$ cat config.mk
export PLATFORM = asap7
export DESIGN_NAME = mem_port_arbiter
export DESIGN_NICKNAME = d
export VERILOG_FILES = /design/src/rtl/mem_port_arbiter.sv
export SDC_FILE = /design/constraint.sdc
export NUM_CORES = 1
export LEC_CHECK = 0
export BUFFER_PORTS_ARGS = -buffer_cell BUFx3_ASAP7_75t_R
export CAP_MARGIN = 10
export CORE_ASPECT_RATIO = 1.1
export CORE_MARGIN = 2
export CORE_UTILIZATION = 45
export CORNER = TC
export CTS_CLUSTER_SIZE = 14
export DETAILED_ROUTE_END_ITERATION = 10
export PLACE_DENSITY = 0.72
export SLEW_MARGIN = 20
export SYNTH_ARGS = -nofsm -noshare
export SYNTH_HDL_FRONTEND = slang
export SYNTH_SLANG_ARGS = --single-unit
$ cat constraint.sdc
# times in ps, capacitances in fF
create_clock -name clk -period 740 [get_ports clk]
set_input_delay 37 -clock clk [delete_from_list [all_inputs] [get_ports clk]]
set_output_delay 37 -clock clk [all_outputs]
set_load 2 [all_outputs]
$ cat src/rtl/mem_port_arbiter.sv
// Shares one unified instruction/data memory between the CPU and the program loader.
// Round-robin by default; define ARB_CPU_PRIORITY_EN to give the CPU fixed priority.
module mem_port_arbiter #(
   parameter int AW      = 32,
   parameter int DW      = 32,
   parameter int LATENCY = 2
) (
   input  logic          clk,
   input  logic          rst,
   input  logic          cpu_req,
   input  logic          cpu_we,
   input  logic [AW-1:0] cpu_addr,
   input  logic [DW-1:0] cpu_wdata,
   output logic          cpu_ack,
   output logic [DW-1:0] cpu_rdata,
   input  logic          ldr_req,
   input  logic          ldr_we,
   input  logic [AW-1:0] ldr_addr,
   input  logic [DW-1:0] ldr_wdata,
   output logic          ldr_ack,
   output logic [DW-1:0] ldr_rdata,
   output logic          mem_read,
   output logic          mem_write,
   output logic [AW-1:0] mem_addr,
   output logic [DW-1:0] mem_wdata,
   input  logic [DW-1:0] mem_rdata,
   output logic          busy,
   output logic          owner
);

   typedef enum logic [1:0] {
      IDLE   = 2'd0,
      ACCESS = 2'd1,
      DONE   = 2'd2
   } state_t;

   localparam logic [3:0] CNT_INIT = 4'(LATENCY - 1);

   // Handshake: a requester raises req with we/addr/wdata and holds them stable
   // until its one-cycle ack; inputs are only sampled while the arbiter is IDLE.

   state_t          state;
   state_t          state_nx;
   logic [3:0]      cnt;
   logic            we_q;
   logic [AW-1:0]   addr_q;
   logic [DW-1:0]   wdata_q;
   logic            any_req;
   logic            win;

   always_comb begin
      any_req = cpu_req | ldr_req;
      win     = 1'b0;
      if (cpu_req && ldr_req) begin
`ifdef ARB_CPU_PRIORITY_EN
         win = 1'b0;
`else
         win = ~owner;
`endif
      end else begin
         win = ldr_req;
      end
   end

   always_comb begin
      state_nx = state;
      case (state)
         IDLE:    if (any_req) state_nx = ACCESS;
         ACCESS:  if (cnt == 4'd0) state_nx = DONE;
         DONE:    state_nx = IDLE;
         default: state_nx = IDLE;
      endcase
   end

   always_ff @(posedge clk) begin
      if (rst) begin
         state     <= IDLE;
         cnt       <= 4'd0;
         owner     <= 1'b1;
         we_q      <= 1'b0;
         addr_q    <= '0;
         wdata_q   <= '0;
         cpu_rdata <= '0;
         ldr_rdata <= '0;
      end else begin
         state <= state_nx;
         case (state)
            IDLE: begin
               if (any_req) begin
                  owner   <= win;
                  we_q    <= win ? ldr_we    : cpu_we;
                  addr_q  <= win ? ldr_addr  : cpu_addr;
                  wdata_q <= win ? ldr_wdata : cpu_wdata;
                  cnt     <= CNT_INIT;
               end
            end
            ACCESS: begin
               if (cnt != 4'd0) begin
                  cnt <= cnt - 4'd1;
               end else if (!we_q) begin
                  // mem_rdata is only valid in the last access cycle
                  if (owner) ldr_rdata <= mem_rdata;
                  else       cpu_rdata <= mem_rdata;
               end
            end
            default: ;
         endcase
      end
   end

   always_comb begin
      mem_read  = (state == ACCESS) && !we_q;
      mem_write = (state == ACCESS) && we_q;
      mem_addr  = addr_q;
      mem_wdata = wdata_q;
      cpu_ack   = (state == DONE) && !owner;
      ldr_ack   = (state == DONE) && owner;
      busy      = (state != IDLE);
   end

endmodule
# --- After elaboration in Yosys (flattened, before gate mapping) ---
# Index checks and enable logic that the tools add are counted.
# Widths: inputs -> output; s select.
totals:
  regBits: 136
  latchBits: 0
  ramBits: 0
  mem_bits_ro: 0
  inputBits: 166
  output_inout_bits: 134
  wordCells: 45
  mem_count: 0
op_classes:
  n_addsub: 1
  n_mul: 0
  div_mod_pow: 0
  magnitude_cmp: 0
  n_eq_ne: 5
  n_shift: 0
  muxes: 10
  n_bitwise: 4
  n_reduce_logical: 17
op_table:
  columns: ["cell", "n"]
  rows:
  - ["$mux 32", 2]
  - ["$mux 4", 2]
  - ["$pmux 4 s2", 1]
  - ["$reduce_and 4->1", 2]
  - ["$ne 2x2->1 const B", 3]
  - ["$logic_and 1x1->1", 5]
  - ["$logic_not 4->1", 1]
  - ["$mux 2", 2]
  - ["$pmux 2 s2", 1]
  - ["$reduce_and 2->1", 2]
  - ["$reduce_bool 2->1", 2]
  - ["$reduce_bool 4->1", 1]
  - ["$sub 4x1->4 const B", 1]
  - ["$not 1->1", 3]
  - ["$reduce_and 3->1", 1]
  - ["$eq 2x1->1 const B", 1]
  - ["$eq 2x2->1 const B", 1]
  - ["$logic_not 1->1", 2]
  - ["$logic_not 2->1", 1]
  - ["$mux 1", 2]
  - ["$or 1x1->1", 1]

# --- Depth between registers and ports, before layout ---
logic_depth:
  depth_word: 3
  ltp_mapped: 6

# --- Worst setup path after synthesis ---
# Ideal clock, no wire load.
synth_timing:
  path_kind: "register to register"
  startpoint: "register cnt[0]"
  endpoint: "register ldr_rdata[4]"
  setup_ps: 20.1
  t_arrival_ps: 234.4
  required_ps: 719.9
  slack_ps: 485.5
  path_stages_with_launch: 6
  path_cell_list: "DFFHQNx1 > AND4x2 > AND5x2 > BUFx6f > OR2x2 > OA211x2"
synth_via:
  elab_chain_cells: 3
synth_lines:
  columns: ["item", "line", "text"]
  rows:
  - ["start, declared", "44", "logic [3:0] cnt;"]
  - ["start signal, assigned", "99", "cnt <= cnt - 4'd1;"]
  - ["$reduce_bool 4->1", "98", "if (cnt != 4'd0) begin"]
  - ["$not 1->1 (no source line)", null, null]
  - ["$reduce_and 4->1 (no source line)", null, null]
  - ["end signal, assigned", "102", "if (owner) ldr_rdata <= mem_rdata;"]
  - ["end, declared", "21", "output logic [DW-1:0] ldr_rdata,"]
# No other way between the ends.
# A chain may end at the register's enable or synchronous reset.

# --- Final worst setup path ---
layout_timing:
  startpoint: "register owner"
  endpoint: "register ldr_rdata[22]"
layout_via:
  elab_chain_cells: 1
layout_lines:
  columns: ["item", "line", "text"]
  rows:
  - ["start, declared", "28", "output logic owner"]
  - ["start signal, assigned", "90", "owner <= win;"]
  - ["$reduce_and 4->1 (no source line)", null, null]
# No other way between the ends.

==> run metrics <==
hpwl dp 2.03 mm; Layout Cells excl Fill approximately 1300; Final Cycle Share 46.8%; LEAKAGE 140 nW; Final Util 64.9%; Area after DPL 119 um^2; Tightest Hold Check Type input pin to flip-flop; nets@finish 1320; r2r startpoint owner; Seq/Total Area, Yosys approximately two fifths; Final Hold Viols 0; final slew viol count 0; IO Pins 300; clk slew on worst S/H paths 16 ps; # placed instances 1112; routed wl M3 about 1.2 mm; endpoints failing setup 0; startpoint types flip-flop; DRT iter0 DRCs about 200; Final Critical Period 346 ps; setup_tns 0 ps; largest net degree at the start of global routing 86; Die H 19.3 um; simple-gate share of the synthesized area 8.98%; slew margin rel. between 30% and 40%; Die Wd about 18 um; largest family of logic cells by synthesized area compound AO/OA/AOI/OAI gates; peak supply drop approximately 0.0018 V; FMAX 2890 MHz; Resized Gates After CTS 0; Antenna Cells 0; RSZ-0062 raised after global routing no; routed wire length 2.92 mm; slowest CP cell AND5x2; largest stage delay on the critical path 88 ps; Congestion Overflow GR 0; syn avg cell area approximately 0.12 um^2; status complete, no violations; DRC viols 0; mapped cell area 95.6 um^2; Clk Latency, worst-skew pair roughly 83 ps; vias in the first global route 7776; Least-Margin Pin Slew about 220 ps; synth unique cells 27; first-pass GRT wire length 4.31 mm; Critical Path Source owner; row count 56; core area 209 um^2; synthesis-stage register bit count ~140; Yosys warnings 1; M4 wire length a little under 500 um; Setup crit end kind flip-flop; Adder-Cell Fraction of Synth Area 0%; XOR/XNOR Fraction of Synth Area 0%; WL M2 roughly 1000 um; routed len/inst 2.28 um; critical path class flip-flop to flip-flop; power density over the cells 5580 nW/um^2; Compound-Gate Fraction of Synth Area 36.6%; Antenna Nets Post-Route 0; syn nets 934; Area Growth Syn to Fin 41.9%; CP Data Arrival Time between 400 and 500 ps; Worst Path Max Fanout 69; Max-Cap Viols 0; Clock Path Buffers 2; critical path cell sequence BUFx3 > INVx2 > AND5x2 > OR2x2 > OA211x2; required time worst endpoint 808 ps; Clock Sinks 136; initial core utilization a little under half; placer congestion estimate 0.557; Post-Synthesis Cells 768; number of port buffers 299; Crit path max-delay family simple AND/OR/NAND/NOR gates; share of cells above drive strength 1 between 60% and 70%; H-tree depth 4; TritonCTS Buffers 17; Vias ~8400; clk_skew 5.37 ps; clock tree from TritonCTS built; HP Start mem_rdata[16]; Finished Cell Area 136 um^2; die area 345 um^2; drt pass-1 iters 4; Root Buffer BUFx4; drt via density ~6.6; CP bufs+invs 2; total power 0.000756 W; All-Layer GR Usage 9.84%; post-CTS setup buffer count 0
==> cell families after synthesis <==
logic type	count (synthesis)
AO/OA/AOI/OAI	332
flip-flops	136
AND/OR/NAND/NOR	90
buffers and inverters	210
==> cell usage after synthesis, drive strengths merged <==
master / instances / area [um^2]
DFFHQN: 136 / 39.7
AND3: 7 / 0.612
OR4: 5 / 0.554
AO21: 66 / 5.79
AND5: 3 / 0.700
OA21: 132 / 13.5
AOI21: 1 / 0.117
AND4: 2 / 0.219
NAND3: 1 / 0.160
OAI21: 3 / 0.350
AO221: 2 / 0.292
NOR2: 3 / 0.262
INV: 139 / 6.12
NAND2: 1 / 0.0875
OR5: 1 / 0.131
BUF: 71 / 6.27
AND2: 4 / 0.350
OR2: 63 / 5.51
OA211: 128 / 14.9
==> what timing repair did <==
item / in CTS / in global routing
hold buffers: 111 / 22
hold endpoints to repair: 133 / 40
endpoints found under the setup margin: 0 / 0
==> final cells by class <==
| type | count | area (um^2) |
|---|---|---|
| sequential | 136 | 39.7 |
| clock buffer | 24 | 5.50 |
| inverter | 139 | 6.17 |
| multi-input combinational | 422 | 43.5 |
| timing repair buffer | 438 | 36.7 |
| tap | 112 | 3.27 |
| clock inverter | 8 | 0.773 |
| fill | 1097 | 73.4 |
==> metrics by stage <==
step | setup WS [ps] | hold WS, ps
floorplan | 486 | 56.4
global placement | 331 | 60.2
detailed placement | 328 | 60.8
CTS | 389 | 0.0739
global route | 382 | 0.931
finish | 394 | 5.02
==> final timing paths <==
check | endpoint | slack, ps | cells past startpoint
hold reg to reg | cnt[3] | 61 | 2
setup reg to reg | ldr_rdata[22] | 394 | 5
hold / removal | cpu_rdata[16] | 5 | 3
setup / recovery | ldr_rdata[22] | 394 | 5
==> power by group <==
group          internal, W  leakage, nW  switching, W
Sequential        0.000260         30.5    0.00000853
Combinational     0.000128         99.9     0.0000993
Clock             0.000163         9.35     0.0000965
Total             0.000552          140      0.000204
==> cells in the final DEF, fill, tap and decap left out, types with 4 or more instances in the layout <==
| cell | netlist | routed |
|---|---|---|
| BUFx10 | 0 | 20 |
| INVx3 | 0 | 4 |
| OR2x2 | 63 | 63 |
| INVx1 | 136 | 134 |
| BUFx2 | 54 | 133 |
| OA21x2 | 132 | 132 |
| INVx2 | 3 | 4 |
| AO21x1 | 65 | 65 |
| AND3x1 | 7 | 7 |
| AND2x2 | 4 | 4 |
| BUFx3 | 3 | 303 |
| OA211x2 | 128 | 128 |
| DFFHQNx1 | 136 | 135 |
==> state kept, by name, indices dropped and copies added, names as in the netlist <==
register,count
cnt,4
cpu_rdata,32
ldr_rdata,32
mem_addr,32
mem_wdata,32
owner,1
state,2
we_q,1
==> worst min-delay path: stages <==
cell and delay, ps:
BUFx2 16, BUFx3 17, OA211x2 30
==> metal layers <==
layer | global-route usage, % | vias up
M7 | 0 | -
M2 | 19.3 | 4259
M6 | 0 | 0
M1 | - | 3375
M3 | 17.5 | 653
M4 | 7.76 | 155
M5 | 4.30 | 2
Note: power is estimated with default switching activity, not from simulation.
